--- src/rtl/verificador_pista_param.sv ---
`default_nettype none
// ============================================================================
// Module   : verificador_pista_param
// Brief    : Parametrised robot-track checker with 7-segment outcome display.
//            Macro PISTA_CARREGAVEL_EN makes the track loadable via carrega.
// Revision : 1.0
// ============================================================================
module verificador_pista_param #(
  parameter int                      DIGIT_W      = 4,
  parameter int                      LEN          = 6,
  parameter int                      MAX_ERROS    = 3,
  parameter logic [LEN*DIGIT_W-1:0]  PISTA_PADRAO = 24'h590060
) (
  input  logic                             clk,
  input  logic                             reset,
  input  logic [DIGIT_W-1:0]               numero,
  input  logic                             insere,
  input  logic                             carrega,
  input  logic                             reinicia,
  output logic                             ledErro,
  output logic [6:0]                       display,
  output logic [$clog2(LEN+1)-1:0]         posicao,
  output logic [$clog2(MAX_ERROS+1)-1:0]   erros,
  output logic [2:0]                       estado
);

  localparam int PW    = $clog2(LEN+1);
  localparam int EW    = $clog2(MAX_ERROS+1);
  localparam int NSLOT = 2**PW;

  localparam logic [2:0] INICIAL         = 3'd0;
  localparam logic [2:0] VERIFICACAO     = 3'd1;
  localparam logic [2:0] SUCESSO_TOTAL   = 3'd2;
  localparam logic [2:0] SUCESSO_PARCIAL = 3'd3;
  localparam logic [2:0] FALHA           = 3'd4;

  logic [2:0]         r_estado, w_estado_prox;
  logic [PW-1:0]      r_posicao, w_pos_inc, w_comprimento;
  logic [EW-1:0]      r_erros, w_err_inc;
  logic               r_led, r_insere_q;
  logic [DIGIT_W-1:0] w_digito;
  logic               w_acc, w_carga, w_avalia, w_match;
  logic [PW+15:0]     w_pos_ext;

`ifdef PISTA_CARREGAVEL_EN
  logic [PW-1:0]      r_comprimento;
  logic [DIGIT_W-1:0] r_pista [NSLOT];

  assign w_carga = carrega && (r_estado == INICIAL) && (r_comprimento < PW'(LEN));

  always_ff @(posedge clk or negedge reset) begin
    if (!reset)       r_comprimento <= '0;
    else if (w_carga) r_comprimento <= r_comprimento + PW'(1);
  end

  // Track storage needs no reset: slots are only read below comprimento.
  always_ff @(posedge clk) begin
    if (w_carga) r_pista[r_comprimento] <= numero;
  end

  assign w_comprimento = r_comprimento;
  assign w_digito      = r_pista[r_posicao];
`else
  logic [DIGIT_W-1:0] w_pista [NSLOT];
  logic               w_unused_carrega;

  for (genvar i = 0; i < NSLOT; i++) begin : g_pista
    if (i < LEN) begin : g_dig
      assign w_pista[i] = PISTA_PADRAO[(LEN-1-i)*DIGIT_W +: DIGIT_W];
    end else begin : g_vazio
      assign w_pista[i] = '0;
    end
  end

  assign w_carga          = 1'b0;
  assign w_comprimento    = PW'(LEN);
  assign w_digito         = w_pista[r_posicao];
  assign w_unused_carrega = carrega;
`endif

  // A load in the same cycle swallows the insert.
  assign w_acc     = insere & ~r_insere_q & ~w_carga;
  assign w_avalia  = w_acc && (((r_estado == INICIAL) && (w_comprimento != '0)) ||
                               (r_estado == VERIFICACAO));
  assign w_match   = (numero == w_digito);
  assign w_pos_inc = r_posicao + PW'(1);
  assign w_err_inc = r_erros + EW'(1);

  always_ff @(posedge clk or negedge reset) begin
    if (!reset) r_estado <= INICIAL;
    else        r_estado <= w_estado_prox;
  end

  always_comb begin
    w_estado_prox = r_estado;
    if (reinicia) begin
      w_estado_prox = INICIAL;
    end else if (w_avalia) begin
      if (w_match) begin
        if (w_pos_inc == w_comprimento)
          w_estado_prox = (r_erros == '0) ? SUCESSO_TOTAL : SUCESSO_PARCIAL;
        else
          w_estado_prox = VERIFICACAO;
      end else begin
        w_estado_prox = (w_err_inc == EW'(MAX_ERROS)) ? FALHA : VERIFICACAO;
      end
    end
  end

  always_ff @(posedge clk or negedge reset) begin
    if (!reset) begin
      r_posicao  <= '0;
      r_erros    <= '0;
      r_led      <= 1'b0;
      r_insere_q <= 1'b0;
    end else if (reinicia) begin
      r_posicao  <= '0;
      r_erros    <= '0;
      r_led      <= 1'b0;
      r_insere_q <= 1'b0;
    end else begin
      r_insere_q <= insere;
      if (w_avalia) begin
        if (w_match) begin
          r_posicao <= w_pos_inc;
          r_led     <= 1'b0;
        end else begin
          r_erros   <= w_err_inc;
          r_led     <= 1'b1;
        end
      end
    end
  end

  assign w_pos_ext = {16'd0, r_posicao};

  // Segment order {g,f,e,d,c,b,a}, active-high.
  always_comb begin
    display = 7'b1000000;
    case (r_estado)
      VERIFICACAO: begin
        case (w_pos_ext[3:0])
          4'h0: display = 7'b0111111;
          4'h1: display = 7'b0000110;
          4'h2: display = 7'b1011011;
          4'h3: display = 7'b1001111;
          4'h4: display = 7'b1100110;
          4'h5: display = 7'b1101101;
          4'h6: display = 7'b1111101;
          4'h7: display = 7'b0000111;
          4'h8: display = 7'b1111111;
          4'h9: display = 7'b1101111;
          4'hA: display = 7'b1110111;
          4'hB: display = 7'b1111100;
          4'hC: display = 7'b0111001;
          4'hD: display = 7'b1011110;
          4'hE: display = 7'b1111001;
          default: display = 7'b1110001;
        endcase
      end
      SUCESSO_TOTAL:   display = 7'b1101101;
      SUCESSO_PARCIAL: display = 7'b1110011;
      FALHA:           display = 7'b1110001;
      default:         display = 7'b1000000;
    endcase
  end

  assign estado  = r_estado;
  assign posicao = r_posicao;
  assign erros   = r_erros;
  assign ledErro = r_led;

endmodule
`default_nettype wire
--- config.mk ---
export PLATFORM = asap7
export DESIGN_NAME = verificador_pista_param
export DESIGN_NICKNAME = d
export VERILOG_FILES = /design/src/rtl/verificador_pista_param.sv
export SDC_FILE = /design/constraint.sdc
export NUM_CORES = 1
export LEC_CHECK = 0
export ABC_AREA = 1
export BUFFER_PORTS_ARGS = -buffer_cell BUFx2_ASAP7_75t_R
export CAP_MARGIN = 20
export CORE_MARGIN = 1.2
export CORE_UTILIZATION = 35
export CORNER = TC
export CTS_CLUSTER_SIZE = 16
export DETAILED_ROUTE_END_ITERATION = 16
export PLACE_DENSITY = 0.68
export SETUP_SLACK_MARGIN = 2.0
export SLEW_MARGIN = 10
export SYNTH_ARGS = -nofsm -noshare
export SYNTH_HDL_FRONTEND = slang
export SYNTH_SLANG_ARGS = --single-unit
--- constraint.sdc ---
# times in ps, capacitances in fF
create_clock -name clk -period 225 [get_ports clk]
set_input_delay 45 -clock clk [delete_from_list [all_inputs] [get_ports clk]]
set_output_delay 45 -clock clk [all_outputs]
set_load 5 [all_outputs]
--- asap7_excerpts/config.mk ---
# From asap7/config.mk (excerpt)
# The design's config.mk overrides what is set with ?=.
export DONT_USE_CELLS          = *x1p*_ASAP7* *xp*_ASAP7*
export DONT_USE_CELLS          += SDF* ICG*
export IO_PLACER_H             ?= M4
export IO_PLACER_V             ?= M5
export MIN_ROUTING_LAYER       ?= M2
export MIN_CLK_ROUTING_LAYER   ?= M4
export MAX_ROUTING_LAYER       ?= M7
--- asap7_excerpts/tech.lef ---
# From asap7/lef/asap7_tech_1x_201209.lef (excerpt)
LAYER M1
  TYPE ROUTING ;
  DIRECTION VERTICAL ;
  PITCH 0.036 ;
  WIDTH 0.018 ;
END M1
LAYER M2
  TYPE ROUTING ;
  DIRECTION HORIZONTAL ;
  WIDTH 0.018 ;
  PITCH 0.045 0.036 ;
END M2
LAYER M3
  TYPE ROUTING ;
  DIRECTION VERTICAL ;
  PITCH 0.036 ;
  WIDTH 0.018 ;
END M3
LAYER M4
  TYPE ROUTING ;
  DIRECTION HORIZONTAL ;
  PITCH 0.048 ;
  WIDTH 0.024 ;
END M4
LAYER M5
  TYPE ROUTING ;
  DIRECTION VERTICAL ;
  PITCH 0.048 ;
  WIDTH 0.024 ;
END M5
LAYER M6
  TYPE ROUTING ;
  DIRECTION HORIZONTAL ;
  PITCH 0.064 ;
  WIDTH 0.032 ;
END M6
LAYER M7
  TYPE ROUTING ;
  DIRECTION VERTICAL ;
  PITCH 0.064 ;
  WIDTH 0.032 ;
  TYPE ROUTING ;
  DIRECTION VERTICAL ;
END M7
# From asap7/lef/asap7sc7p5t_28_R_1x_220121a.lef (excerpt)
SITE asap7sc7p5t
  CLASS CORE ;
  SIZE 0.054 BY 0.270 ;
END asap7sc7p5t
--- asap7_excerpts/setRC.tcl ---
# From asap7/setRC.tcl (excerpt)
# kohm/um and fF/um, for estimates until the routed wires are extracted.
set_layer_rc -layer M2 -resistance 4.62311E-02 -capacitance 1.84542E-01
set_layer_rc -layer M3 -resistance 3.63251E-02 -capacitance 1.53955E-01
set_layer_rc -layer M4 -resistance 2.03083E-02 -capacitance 1.89434E-01
set_layer_rc -layer M5 -resistance 1.93005E-02 -capacitance 1.71593E-01
set_layer_rc -layer M6 -resistance 1.18619E-02 -capacitance 1.76146E-01
set_layer_rc -layer M7 -resistance 1.25311E-02 -capacitance 1.47030E-01
set_wire_rc -signal -resistance 3.23151E-02 -capacitance 1.73323E-01
set_wire_rc -clock -resistance 5.13971E-02 -capacitance 1.44549E-01
--- asap7_excerpts/cells.lib ---
/* An excerpt, not the whole library; the values are those that the flow read. Cells: for some kinds
   of gate, the type with the most instances after synthesis (run 1). Some cells of the worst setup
   path after layout (run 1) are included. Delay tables are given for some arcs of that path, cut to
   the rows and columns near its slews and loads. Of an arc's conditions, only those that set its
   delay on the path are kept. Further tables are examples, with their first few index points only.
   All files have the units and conditions of the first. Other cells, attributes and tables are
   omitted. */
/* asap7/lib/NLDM/asap7sc7p5t_AO_RVT_TT_nldm_211120.lib.gz */
library (asap7sc7p5t_AO_RVT_TT_nldm_211120) {
  delay_model : table_lookup;
  capacitive_load_unit (1,ff);
  leakage_power_unit : "1pW";
  time_unit : "1ps";
  voltage_unit : "1V";
  nom_temperature : 25;
  nom_voltage : 0.7;
  operating_conditions (PVT_0P7V_25C) {
    process : 1;
    temperature : 25;
    voltage : 0.7;
  }
  lu_table_template (delay_template_7x7_x1) {
    variable_1 : input_net_transition;
    variable_2 : total_output_net_capacitance;
  }
  cell (AO21x1_ASAP7_75t_R) {
    area : 0.08748;
    pin (Y) {
      direction : output;
      function : "(A1 * A2) + (B)";
      max_capacitance : 46.08;
      timing () {
        related_pin : "B";
        timing_sense : positive_unate;
        timing_type : combinational;
        when : "(!A1 * A2)";
        cell_fall (delay_template_7x7_x1) {
          index_1 ("5, 10");
          index_2 ("1.44, 2.88");
          values ( \
            "23.8612, 29.1279", \
            "25.1099, 30.3734" \
          );
        }
      }
    }
    pin (A1) {
      direction : input;
      capacitance : 0.556025;
      rise_capacitance : 0.556025;
      fall_capacitance : 0.547479;
    }
    pin (A2) {
      direction : input;
      capacitance : 0.57002;
      rise_capacitance : 0.57002;
      fall_capacitance : 0.56961;
    }
    pin (B) {
      direction : input;
      capacitance : 0.570737;
      rise_capacitance : 0.56451;
      fall_capacitance : 0.570737;
    }
  }
}
/* asap7/lib/NLDM/asap7sc7p5t_INVBUF_RVT_TT_nldm_220122.lib.gz */
library (asap7sc7p5t_INVBUF_RVT_TT_nldm_211120) {
  lu_table_template (delay_template_7x7_x1) {
    variable_1 : input_net_transition;
    variable_2 : total_output_net_capacitance;
  }
  cell (INVx1_ASAP7_75t_R) {
    area : 0.04374;
    leakage_power () {
      value : 51.1588;
    }
    pin (Y) {
      direction : output;
      function : "!A";
      max_capacitance : 46.08;
    }
    pin (A) {
      direction : input;
      capacitance : 0.619928;
      rise_capacitance : 0.619928;
      fall_capacitance : 0.619647;
    }
  }
  cell (INVx2_ASAP7_75t_R) {
    area : 0.05832;
    pin (Y) {
      direction : output;
      function : "!A";
      max_capacitance : 92.16;
      timing () {
        related_pin : "A";
        timing_sense : negative_unate;
        timing_type : combinational;
        cell_fall (delay_template_7x7_x1) {
          index_1 ("5, 10, 20, 40, 80");
          index_2 ("1.44, 2.88, 5.76");
          values ( \
            "5.72438, 8.12161, 12.8499", \
            "7.30973, 9.83937, 14.5092", \
            "9.59509, 12.9774, 18.1067", \
            "12.5998, 17.2747, 24.2315", \
            "16.4394, 22.9061, 32.6405" \
          );
        }
      }
    }
    pin (A) {
      direction : input;
      capacitance : 1.19281;
      rise_capacitance : 1.19281;
      fall_capacitance : 1.19161;
    }
  }
}
/* asap7/lib/NLDM/asap7sc7p5t_OA_RVT_TT_nldm_211120.lib.gz */
library (asap7sc7p5t_OA_RVT_TT_nldm_211120) {
  lu_table_template (delay_template_7x7_x1) {
    variable_1 : input_net_transition;
    variable_2 : total_output_net_capacitance;
  }
  cell (OA21x2_ASAP7_75t_R) {
    area : 0.10206;
    pin (Y) {
      direction : output;
      function : "(A1 * B) + (A2 * B)";
      max_capacitance : 92.16;
      timing () {
        related_pin : "B";
        timing_sense : positive_unate;
        timing_type : combinational;
        when : "(A1 * !A2)";
        cell_rise (delay_template_7x7_x1) {
          index_1 ("10, 20");
          index_2 ("1.44, 2.88");
          values ( \
            "22.9436, 26.6196", \
            "25.2324, 28.9025" \
          );
        }
      }
    }
    pin (A1) {
      direction : input;
      capacitance : 0.554684;
      rise_capacitance : 0.547145;
      fall_capacitance : 0.554684;
    }
    pin (A2) {
      direction : input;
      capacitance : 0.584891;
      rise_capacitance : 0.583924;
      fall_capacitance : 0.584891;
    }
    pin (B) {
      direction : input;
      capacitance : 0.572654;
      rise_capacitance : 0.572654;
      fall_capacitance : 0.565111;
    }
  }
  cell (OAI21x1_ASAP7_75t_R) {
    area : 0.11664;
    leakage_power () {
      value : 140.085;
    }
    pin (Y) {
      direction : output;
      function : "(!A1 * !A2) + (!B)";
      max_capacitance : 46.08;
    }
    pin (A1) {
      direction : input;
      capacitance : 1.1124;
      rise_capacitance : 1.1124;
      fall_capacitance : 1.09705;
    }
    pin (A2) {
      direction : input;
      capacitance : 0.952497;
      rise_capacitance : 0.952497;
      fall_capacitance : 0.952422;
    }
    pin (B) {
      direction : input;
      capacitance : 1.25069;
      rise_capacitance : 1.24855;
      fall_capacitance : 1.25069;
    }
  }
}
/* asap7/lib/NLDM/asap7sc7p5t_SEQ_RVT_TT_nldm_220123.lib */
library (asap7sc7p5t_SEQ_RVT_TT_nldm_220123) {
  lu_table_template (delay_template_7x7) {
    variable_1 : input_net_transition;
    variable_2 : total_output_net_capacitance;
  }
  power_lut_template (passive_power_template_7x1) {
    variable_1 : input_transition_time;
  }
  cell (DFFASRHQNx1_ASAP7_75t_R) {
    area : 0.37908;
    leakage_power () {
      value : 288.555;
    }
    pin (QN) {
      direction : output;
      function : "IQN";
      max_capacitance : 46.08;
      timing () {
        related_pin : "CLK";
        timing_sense : non_unate;
        timing_type : rising_edge;
        cell_rise (delay_template_7x7) {
          index_1 ("5, 10, 20");
          index_2 ("1.44, 2.88");
          values ( \
            "56.4726, 65.0016", \
            "58.1956, 66.7304", \
            "61.5683, 70.0939" \
          );
        }
      }
    }
    pin (CLK) {
      direction : input;
      capacitance : 0.462899;
      rise_capacitance : 0.462899;
      fall_capacitance : 0.461096;
      internal_power () {
        when : "(!D * !RESETN * !SETN * !QN)";
        rise_power (passive_power_template_7x1) {
          index_1 ("5, 10, 20");
          values ( \
            "0.267014, 0.264108, 0.259228" \
          );
        }
      }
    }
    pin (D) {
      direction : input;
      capacitance : 0.561679;
      rise_capacitance : 0.561679;
      fall_capacitance : 0.558755;
    }
    pin (RESETN) {
      direction : input;
      capacitance : 0.73979;
      rise_capacitance : 0.73979;
      fall_capacitance : 0.737324;
    }
    pin (SETN) {
      direction : input;
      capacitance : 1.07945;
      rise_capacitance : 1.07724;
      fall_capacitance : 1.07945;
    }
    ff (IQN,IQNN) {
      clear : "!SETN";
      clocked_on : "CLK";
      next_state : "!D";
      preset : "!RESETN";
    }
  }
}
/* asap7/lib/NLDM/asap7sc7p5t_SIMPLE_RVT_TT_nldm_211120.lib.gz */
library (asap7sc7p5t_SIMPLE_RVT_TT_nldm_211120) {
  lu_table_template (delay_template_7x7_x1) {
    variable_1 : input_net_transition;
    variable_2 : total_output_net_capacitance;
  }
  power_lut_template (power_template_7x7_x1) {
    variable_1 : input_transition_time;
    variable_2 : total_output_net_capacitance;
  }
  cell (NAND2x1_ASAP7_75t_R) {
    area : 0.08748;
    leakage_power () {
      value : 91.2355;
    }
    pin (Y) {
      direction : output;
      function : "(!A) + (!B)";
      max_capacitance : 46.08;
      internal_power () {
        related_pin : "B";
        rise_power (power_template_7x7_x1) {
          index_1 ("5, 10, 20");
          index_2 ("0.72, 1.44, 2.88");
          values ( \
            "0.193895, 0.201608, 0.207855", \
            "0.186267, 0.19231, 0.1993", \
            "0.178721, 0.183319, 0.190284" \
          );
        }
      }
    }
    pin (A) {
      direction : input;
      capacitance : 0.990183;
      rise_capacitance : 0.990183;
      fall_capacitance : 0.953971;
    }
    pin (B) {
      direction : input;
      capacitance : 0.990331;
      rise_capacitance : 0.988843;
      fall_capacitance : 0.990331;
    }
  }
  cell (NAND2x2_ASAP7_75t_R) {
    area : 0.1458;
    pin (Y) {
      direction : output;
      function : "(!A) + (!B)";
      max_capacitance : 92.16;
      timing () {
        related_pin : "B";
        timing_sense : negative_unate;
        timing_type : combinational;
        cell_rise (delay_template_7x7_x1) {
          index_1 ("20, 40");
          index_2 ("1.44, 2.88");
          values ( \
            "13.4508, 16.9193", \
            "17.9853, 22.6464" \
          );
        }
      }
    }
    pin (A) {
      direction : input;
      capacitance : 1.92205;
      rise_capacitance : 1.92205;
      fall_capacitance : 1.84754;
    }
    pin (B) {
      direction : input;
      capacitance : 2.03952;
      rise_capacitance : 2.03814;
      fall_capacitance : 2.03952;
    }
  }
  cell (OR3x1_ASAP7_75t_R) {
    area : 0.08748;
    pin (Y) {
      direction : output;
      function : "(A) + (B) + (C)";
      max_capacitance : 46.08;
      timing () {
        related_pin : "B";
        timing_sense : positive_unate;
        timing_type : combinational;
        cell_fall (delay_template_7x7_x1) {
          index_1 ("10, 20, 40");
          index_2 ("1.44, 2.88");
          values ( \
            "32.1562, 38.094", \
            "34.5532, 40.4876", \
            "39.0772, 45.0603" \
          );
        }
      }
    }
    pin (A) {
      direction : input;
      capacitance : 0.591509;
      rise_capacitance : 0.591509;
      fall_capacitance : 0.589412;
    }
    pin (B) {
      direction : input;
      capacitance : 0.553062;
      rise_capacitance : 0.541743;
      fall_capacitance : 0.553062;
    }
    pin (C) {
      direction : input;
      capacitance : 0.553348;
      rise_capacitance : 0.540973;
      fall_capacitance : 0.553348;
    }
  }
}
[Cells and area after synthesis (run 1), for the excerpt's cell types]
Cells by type
  NAND2x1: number 14, total area 1.225 um^2
  INVx1: number 12, total area 0.525 um^2
  DFFASRHQNx1: number 10, total area 3.791 um^2
  OAI21x1: number 10, total area 1.166 um^2
  OR3x1: number 5, total area 0.437 um^2
  AO21x1: number 3, total area 0.262 um^2
  NAND2x2: number 2, total area 0.292 um^2
  OA21x2: number 1, total area 0.102 um^2
  other types (19): number 45, total area 5.497 um^2
  all cells: number 102, total area 13.297 um^2

[Slew, load and delay along the final worst setup path (run 1)]
Extracted parasitics: loads include the wires, and delays are computed at the effective capacitance, not at the whole load.
Launch
  path type: reg-to-output
  clock arrival at the launching flip-flop: 38.8 ps
Arc by arc
  DFFASRHQNx1: pins CLK to QN, edge in and out rise to rise, wire delay to the input 0.0 ps, input slew 18.8 ps, output load 2.08 fF, cell delay 64.9 ps
  INVx2: pins A to Y, edge in and out rise to fall, wire delay to the input 0.2 ps, input slew 32.6 ps, output load 1.34 fF, cell delay 11.2 ps
  OR3x1: pins B to Y, edge in and out fall to fall, wire delay to the input 0.1 ps, input slew 11.9 ps, output load 2.11 fF, cell delay 35.3 ps
  INVx2: pins A to Y, edge in and out fall to rise, wire delay to the input 0.1 ps, input slew 21.9 ps, output load 1.42 fF, cell delay 11.3 ps
  OA21x2: pins B to Y, edge in and out rise to rise, wire delay to the input 0.1 ps, input slew 12.2 ps, output load 1.44 fF, cell delay 23.4 ps
  INVx2: pins A to Y, edge in and out rise to fall, wire delay to the input 0.1 ps, input slew 12.5 ps, output load 1.27 fF, cell delay 7.5 ps
  AO21x1: pins B to Y, edge in and out fall to fall, wire delay to the input 0.1 ps, input slew 7.4 ps, output load 2.32 fF, cell delay 27.5 ps
  NAND2x2: pins B to Y, edge in and out fall to rise, wire delay to the input 0.3 ps, input slew 20.9 ps, output load 1.35 fF, cell delay 13.4 ps
  BUFx6f: pins A to Y, edge in and out rise to rise, wire delay to the input 0.1 ps, input slew 13.2 ps, output load 5.14 fF, cell delay 19.2 ps
End of the path
  arrival time: 254.2 ps
  required time: 180.0 ps
  setup slack: -74.2 ps

==> impl_metrics.tcl, run 1 <==
set metrics [dict create \
    slew_headroom_pct 84.53 \
    yosys_warnings 1 \
    nFillCells 184 \
    die_h_um 8.563 \
    cts_buffers 3 \
    arrival_ps 254 \
    tns_ps -808.1 \
    ys.flop_type "DFFASRHQNx1" \
    grt_pass1_wl_um 526 \
    rsz0062_at_grt "yes" \
    critical_path.endpoint_type "output port" \
    wire_per_inst_um 1.341 \
    die-area_sq_um 73.33 \
    final_nets 193 \
    clkSinkCount 10 \
    wl_m2_um 118 \
    grt_use_total_pct 5.365 \
    drt-vias-per-instance 5.088 \
    reg2reg_to "estado[0]" \
    final_max_slew_viol_count 0 \
    drc 0 \
    crit_fanout 2 \
    worst_slew_pin_slew_ps 49.51 \
    outcome "finished, violations left" \
    syn_area_per_cell_sq_um 0.1304 \
    initial_core_util_pct 36.69 \
    r2r-start "posicao[2]" \
    grt_pass1_vias 1183 \
    first_pass_iters 3 \
    setup_ws_ps -74.22 \
    syn_to_final_growth_pct 68.09 \
    cts_max_level 1 \
    p_leak_nw 25.01 \
    cp.required_ps 180 \
    async_flop_share_pct 100.0 \
    yosysUniqueCellTypes 27 \
    p_int_w 0.0001375 \
    hold_buffers 0 \
    powerDensity_nw_per_um2 10780 \
    rrSetupSlack_ps -46 \
    holdWs_ps 2.180 \
    maxCapViolations 0 \
    path_clk_slew_ps 19 \
    routed_wl_um 303 \
    maxUsedRoutingLayer "M5" \
    r2r_cells 10 \
    num_io_pins 25 \
    rows 22 \
    fmax_mhz 3342 \
    wl_m3_um 153 \
    synth-seq-cells 10 \
    combPwrFrac_pct 68.7 \
    pwr-share-seq_pct 18.8 \
    finalHoldViolations 0 \
    detail_route.iter0.violations 10 \
    failed_checks "setup timing" \
    clk_latency_ps 39 \
    clk_path_buf_depth 2 \
    root_buffer "BUFx2" \
    ant_nets 0 \
    cts_tree "built" \
    wl_m4_um 26 \
    fin_worst_skew_ps 2.704 \
    finalCritPeriodShare_pct 133.0 \
    ys_seq_area_share_pct 28.51 \
    vdd_drop_max_v 0.002693 \
    power_switching_w 0.0001035 \
    io_buffers 23 \
    grt_overflow_total 0 \
    min_path_type "in -> async" \
    dp_hpwl_um 237.9 \
    n_antenna_cell 0 \
    post-route-min-period_ps 299.2 \
    synth_area_sq_um 13.30 \
    start_kind "flip-flop" \
    grt_max_degree 11 \
    finalSetupViolCount 18 \
    die_w_um 8.563 \
    layout-drive-gt1-share_pct 58.24 \
    netSwitchingFraction_pct 42.94 \
    setup.worst_path.class "reg -> out" \
    core_sq_um 36.25 \
    clkPwrFrac_pct 12.6 \
    num_vias 1150 \
    synthCells 102 \
    gp_congestion 0.4927 \
]
==> synth_stat cells (2+ instances only) <==
cell type	instances	share of area [%]
AND2x2	6	3.9
AND3x1	2	1.3
AO21x1	3	2.0
AOI21x1	7	6.1
BUFx12f	2	3.9
DFFASRHQNx1	10	29
INVx1	12	3.9
INVx3	2	1.1
NAND2x1	14	9.2
NAND2x2	2	2.2
NAND3x1	2	2.4
NOR2x1	8	5.3
NOR2x2	2	2.2
NOR3x1	3	3.6
OAI21x1	10	8.8
OR3x1	5	3.3
XOR2x1	2	2.6
==> metal layers <==
metal  vias to the layer above  global-route usage (%)
M2                         618                   11.49
M6                           0                       0
M4                           9                   1.961
M1                         478                       -
M7                           -                       0
M5                           0                   1.134
M3                          45                   11.24
==> cell type report <==
| class | instances | area [sq um] | share of cell area [%] |
|---|---|---|---|
| clock buffers | 3 | 0.2187 | 0.9785 |
| tie cells | 10 | 0.4374 | 1.957 |
| flip-flops and latches | 10 | 3.791 | 16.96 |
| multi-input cells | 73 | 8.471 | 37.90 |
| repair buffers | 71 | 7.203 | 32.22 |
| well taps | 44 | 1.283 | 5.740 |
| inverters | 15 | 0.9477 | 4.240 |
==> critical path, cell delays in order, from the launching register on <==
cell,delay (ps)
DFFASRHQNx1,65
INVx2,11
OR3x1,35
INVx2,11
OA21x2,23
INVx2,8
AO21x1,28
NAND2x2,13
BUFx6f,19
==> worst max path at each step <==
stage,startpoint,to,cells after the start,slack (ps)
finish,estado[2],display[0],8,-74
global route,estado[1],display[0],8,-83
CTS,estado[2],display[0],8,-72
detailed placement,posicao[2],ledErro,8,-40
global placement,posicao[2],ledErro,8,-37
floorplan,estado[1],display[0],7,-50
==> what timing repair did <==
item                       in CTS  in global routing
pin swaps                      12                  9
setup endpoints to repair      20                 22
setup buffers                  14                  7
resized for setup              46                  7
==> power groups by stage <==
stage / sequential, W / combinational, W / clock (W)
3_3_place_gp: 0.0000462 / 0.000133 / 0
6_report: 0.0000452 / 0.000166 / 0.0000303
5_1_grt: 0.0000454 / 0.000173 / 0.0000326
2_1_floorplan: 0.0000461 / 0.0000901 / 0
3_5_place_dp: 0.0000464 / 0.000135 / 0
4_1_cts: 0.0000454 / 0.000163 / 0.0000311
==> flip-flops by register name, summed over array words and instances (netlist names) <==
| signal | flops |
|---|---|
| erros | 2 |
| ledErro | 1 |
| posicao | 3 |
| r_insere_q | 1 |
| estado | 3 |
==> placed cells by master (no fill, tap or decap), drive strengths merged <==
cell type,netlist,final
AND2,7,7
AND3,2,2
AND4,1,1
AO21,3,3
AO31,1,1
AO32,1,1
AOI21,7,7
BUF,3,74
DFFASRHQN,10,10
INV,15,15
NAND2,16,16
NAND3,2,2
NOR2,10,10
NOR3,3,3
OA21,1,1
OA22,1,1
OAI21,10,10
OAI22,1,1
OR3,5,5
TIEHI,1,10
XOR2,2,2
==> cells by family (layout without fill, tap and decap cells) <==
logic type / count (synthesis) / count (layout) / synth area share [%]
simple gates: 46 / 46 / 35.31
compound gates: 25 / 25 / 22.48
buf+inv: 18 / 89 / 10.75
flops: 10 / 10 / 28.51
xor+xnor: 2 / 2 / 2.632
other cells: 1 / 10 / 0.3289
==> through the flow <==
| step | power (W) | cell area, sq um | util [%] | setup slack [ps] | cells |
|---|---|---|---|---|---|
| 2_1_floorplan | 0.0001362 | 13.88 | - | -50.06 | 111 |
| 3_3_place_gp | 0.0001796 | 19.23 | 53.06 | -36.61 | 207 |
| 3_5_place_dp | 0.0001810 | 19.23 | 53.06 | -40.18 | 207 |
| 4_1_cts | 0.0002397 | 21.94 | 60.54 | -71.61 | 223 |
| 5_1_grt | 0.0002510 | 22.35 | 61.67 | -83.01 | 226 |
| 6_report | 0.0002410 | 22.35 | 61.67 | -74.22 | 226 |
(Power assumes the default switching activity.)
==> run 2: changes to the inputs <==
--- a/config.mk
+++ b/config.mk
@@ -13,6 +13,7 @@
 export CORNER = TC
 export CTS_CLUSTER_SIZE = 16
 export DETAILED_ROUTE_END_ITERATION = 16
+export MAX_ROUTING_LAYER = M5
 export PLACE_DENSITY = 0.68
 export SETUP_SLACK_MARGIN = 2.0
 export SLEW_MARGIN = 10
==> impl_metrics.tcl, run 2 (synthesis results as in run 1) <==
set metrics [dict create \
    detail_route.iter0.violations 8 \
    m2_usage_pct 12.85 \
    fin_area_sq_um 23.28 \
    p_total_w 0.0002562 \
    die_h_um 8.563 \
    core_sq_um 36.25 \
    grt_pass1_vias 1283 \
    grt_overflow_total 0 \
    combPwrFrac_pct 70.6 \
    final_nets 201 \
    maxCapViolations 0 \
    worst_slew_pin_slew_ps 51.75 \
    post-route-min-period_ps 300.5 \
    io_buffers 23 \
    num_vias 1192 \
    holdWs_ps 2.625 \
    p_leak_nw 27.04 \
    crit_fanout 2 \
    grt_pass1_wl_um 566 \
    grt_max_degree 11 \
    ant_nets 0 \
    m3_usage_pct 12.87 \
    pre_cts_ws_ps -41.42 \
    critical_path.endpoint_type "output port" \
    reg2reg_to "estado[0]" \
    wire_per_inst_um 1.462 \
    setup_ws_ps -75.45 \
    outcome "finished, violations left" \
    slew_headroom_pct 83.83 \
    rows 22 \
    gp_congestion 0.5454 \
    rrSetupSlack_ps -53 \
    finalCritPeriodShare_pct 133.5 \
    r2r-start "posicao[1]" \
    setup.worst_path.class "reg -> out" \
    placed_area_sq_um 19.23 \
    initial_core_util_pct 36.69 \
    drt-vias-per-instance 5.094 \
    routed_wl_um 342 \
    cts_tree "built" \
    syn_to_final_growth_pct 75.11 \
    rsz0062_at_grt "yes" \
    first_pass_iters 4 \
    path_clk_slew_ps 18 \
    cts_buffers 3 \
    failed_checks "setup timing" \
    arrival_ps 255 \
    fin_worst_skew_ps 2.187 \
    final_cell_mix "43 x BUFx3, 24 x BUFx6f, 15 x BUFx2" \
    netSwitchingFraction_pct 42.21 \
    pwr-share-seq_pct 17.6 \
    min_path_type "in -> async" \
    multiInputGateArea_sq_um 8.471 \
    ff_latch_area_sq_um 3.791 \
    clkSinkCount 10 \
    finalSetupViolCount 18 \
    grt_use_total_pct 7.647 \
    drc 0 \
    vdd_drop_max_v 0.002624 \
    clk_latency_ps 39 \
    r2r_cells 11 \
    cts_max_level 1 \
    final_common_cell "BUFx3" \
    grtUsagem4_pct 1.035 \
    n_antenna_cell 0 \
    power_switching_w 0.0001081 \
    p_int_w 0.0001480 \
    num_io_pins 25 \
    cp.required_ps 180 \
    top_usage_layer "M3" \
    finalHoldViolations 0 \
    dp_hpwl_um 243.9 \
    start_kind "flip-flop" \
    nFillCells 196 \
    powerDensity_nw_per_um2 11000 \
    final_max_slew_viol_count 0 \
    clk_path_buf_depth 2 \
    root_buffer "BUFx2" \
    fmax_mhz 3328 \
    layout-drive-gt1-share_pct 60.00 \
    clkPwrFrac_pct 11.8 \
    die-area_sq_um 73.33 \
    die_w_um 8.563 \
]
[run 2: area by class of cell]
class	instances	area share (%)
clock buffer	3	0.9393
inverter	15	4.070
multi-input combinational	73	36.38
sequential	10	16.28
tap	44	5.510
tie	10	1.879
timing repair buffer	79	34.94
[run 2: how the worst max path moves through the flow]
stage	slack, ps	startpoint	endpoint
after floorplan	-50	estado[1]	display[0]
after global placement	-37	posicao[2]	ledErro
after detailed placement	-41	posicao[2]	ledErro
after CTS	-73	estado[2]	display[0]
after global routing	-86	estado[2]	display[0]
final	-75	estado[2]	display[0]
[run 2: power by group through the flow]
stage | Sequential, W | Clock (W) | Combinational [W]
after floorplan | 0.0000461 | 0 | 0.0000901
after global placement | 0.0000462 | 0 | 0.000133
final | 0.0000452 | 0.0000301 | 0.000181
after CTS | 0.0000454 | 0.0000310 | 0.000171
after global routing | 0.0000454 | 0.0000334 | 0.000188
after detailed placement | 0.0000464 | 0 | 0.000135
[run 2: through the flow]
step / utilization (%) / setup TNS [ps] / cells
floorplan: - / -350.7 / 111
global placement: 53.06 / -412.5 / 207
detailed placement: 53.06 / -466.8 / 207
CTS: 62.07 / -670.7 / 227
global route: 64.24 / -1038 / 234
finish: 64.24 / -863.4 / 234
[run 2: repair_timing]
item | CTS | global route
hold buffers | 0 | 0
setup buffers | 18 | 12
gates resized for setup | 50 | 8
pin swaps | 12 | 14
endpoints found under the setup margin | 20 | 21
endpoints found under the hold margin | 0 | 0
[run 2: routing by layer]
layer	vias to the layer above	wire length [um]	share of wire, %
M1	496	-	-
M2	643	143	42
M3	40	181	53
M4	13	10	2.9
M5	0	6	1.8
M6	0	0	0
M7	-	0	0
[run 2: critical path: stages, from the launching register on]
cell	delay, ps
DFFASRHQNx1	65
INVx2	11
OR3x1	36
INVx2	12
OA21x2	23
INVx2	7
AO21x1	27
NAND2x2	15
BUFx6f	20
==> run 3: changes to the inputs <==
--- a/config.mk
+++ b/config.mk
@@ -11,6 +11,7 @@
 export CORE_MARGIN = 1.2
 export CORE_UTILIZATION = 35
 export CORNER = TC
+export CTS_BUF_LIST = BUFx8_ASAP7_75t_R
 export CTS_CLUSTER_SIZE = 16
 export DETAILED_ROUTE_END_ITERATION = 16
 export MAX_ROUTING_LAYER = M5
==> impl_metrics.tcl, run 3 (synthesis results as in run 1) <==
set metrics [dict create \
    maxCapViolations 0 \
    pre_cts_ws_ps -41.42 \
    routed_wl_um 347 \
    final_common_cell "BUFx3" \
    drc 0 \
    grt_pass1_vias 1265 \
    start_kind "flip-flop" \
    cts_buffers 3 \
    die-area_sq_um 73.33 \
    dp_hpwl_um 243.9 \
    drt-vias-per-instance 5.134 \
    syn_to_final_growth_pct 76.97 \
    die_w_um 8.563 \
    die_h_um 8.563 \
    root_buffer "BUFx8" \
    num_io_pins 25 \
    path_clk_slew_ps 11 \
    final_nets 198 \
    instances_no_fill 231 \
    setup.worst_path.class "reg -> out" \
    clk_latency_ps 42 \
    grt_overflow_total 0 \
    initial_core_util_pct 36.69 \
    io_buffers 23 \
    grt_use_total_pct 7.809 \
    critical_path.endpoint_type "output port" \
    rows 22 \
    grt_max_degree 11 \
    final_cell_mix "39 x BUFx3, 25 x BUFx6f, 12 x BUFx2" \
    placed_area_sq_um 19.23 \
    cts_tree "built" \
    powerDensity_nw_per_um2 12290 \
    finalCritPeriodShare_pct 132.4 \
    n_antenna_cell 0 \
    num_vias 1186 \
    fin_area_sq_um 23.53 \
    rsz0062_at_grt "yes" \
    setup_ws_ps -72.97 \
    failed_checks "setup timing" \
    wire_per_inst_um 1.502 \
    post-route-min-period_ps 298.0 \
    holdWs_ps 4.574 \
    tns_ps -839.7 \
    final_max_slew_viol_count 0 \
    layout-drive-gt1-share_pct 60.43 \
    finalSetupViolCount 19 \
    ant_nets 0 \
    vdd_drop_max_v 0.003492 \
    min_path_type "in -> async" \
    cts_max_level 1 \
    grt_pass1_wl_um 570 \
    fmax_mhz 3356 \
    dp.cells 207 \
    clk_path_buf_depth 2 \
    arrival_ps 253 \
    p_leak_nw 27.39 \
    finalHoldViolations 0 \
    clkSinkCount 10 \
    fin_worst_skew_ps 0.9039 \
    hold_buffers 0 \
    gp_congestion 0.5454 \
    first_pass_iters 2 \
    outcome "finished, violations left" \
    cp.required_ps 180 \
    detail_route.iter0.violations 13 \
    slew_headroom_pct 84.38 \
    crit_fanout 2 \
    worst_slew_pin_slew_ps 49.97 \
    core_sq_um 36.25 \
]
## run 3: changes by cell type in the layout (fill, tap and decap cells not counted), sizes merged
cell / before / now
BUF: 82 / 79
## run 3: area by class of cell
class,instances,area (sq um)
Fill cell,189,12.71
Tap cell,44,1.283
Timing Repair Buffer,76,7.932
Multi-Input combinational cell,73,8.602
Sequential cell,10,3.791
Clock buffer,3,0.5249
Tie cell,10,0.4374
Inverter,15,0.9623
## run 3: per-layer routing
metal	vias up	global-route usage (%)	share of wire, %	routed length (um)
M7	-	-	0	0
M6	0	-	0	0
M5	0	1.531	1.4	5
M4	11	1.362	4.0	14
M3	43	13.04	53	185
M2	643	12.85	41	141
M1	489	-	-	-
## run 3: critical path, cell delays in order, from the launching register on
cell,delay (ps)
DFFASRHQNx1,62
INVx2,11
OR3x1,35
INVx2,11
OA21x2,23
INVx2,7
AO21x1,27
NAND2x2,13
BUFx6f,19
## run 3: path summary, 6_finish.rpt
check                      slack, ps  cells after the start       start         end
setup / recovery                 -73                      8   estado[2]  display[0]
hold / removal                     5                      1       reset    erros[1]
setup reg to reg                 -48                     10  posicao[1]  posicao[0]
hold reg to reg                   59                      1     ledErro     ledErro
max in group asynchronous        211                      1       reset  posicao[1]
min in group clk                  23                      2    reinicia   estado[1]
## run 3: per-stage QoR
| step | util, % | power (W) |
|---|---|---|
| 2_1_floorplan | - | 0.0001362 |
| 5_1_grt | 64.92 | 0.0002999 |
| 3_5_place_dp | 53.06 | 0.0001811 |
| 6_report | 64.92 | 0.0002893 |
| 3_3_place_gp | 53.06 | 0.0001796 |
| 4_1_cts | 63.07 | 0.0002815 |
## run 3: timing repair
item	in CTS	in global routing
setup endpoints to repair	20	21
gates resized for setup	49	10
pin swaps	9	10
setup buffers	18	8
## run 3: where the power goes
| group | internal (W) | switching [W] | leakage [nW] | total [W] |
|---|---|---|---|---|
| registers | 0.0000418 | 0.00000405 | 1.53 | 0.0000459 |
| logic | 0.0000914 | 0.0000886 | 25.1 | 0.000180 |
| clock network | 0.0000450 | 0.0000183 | 0.716 | 0.0000634 |
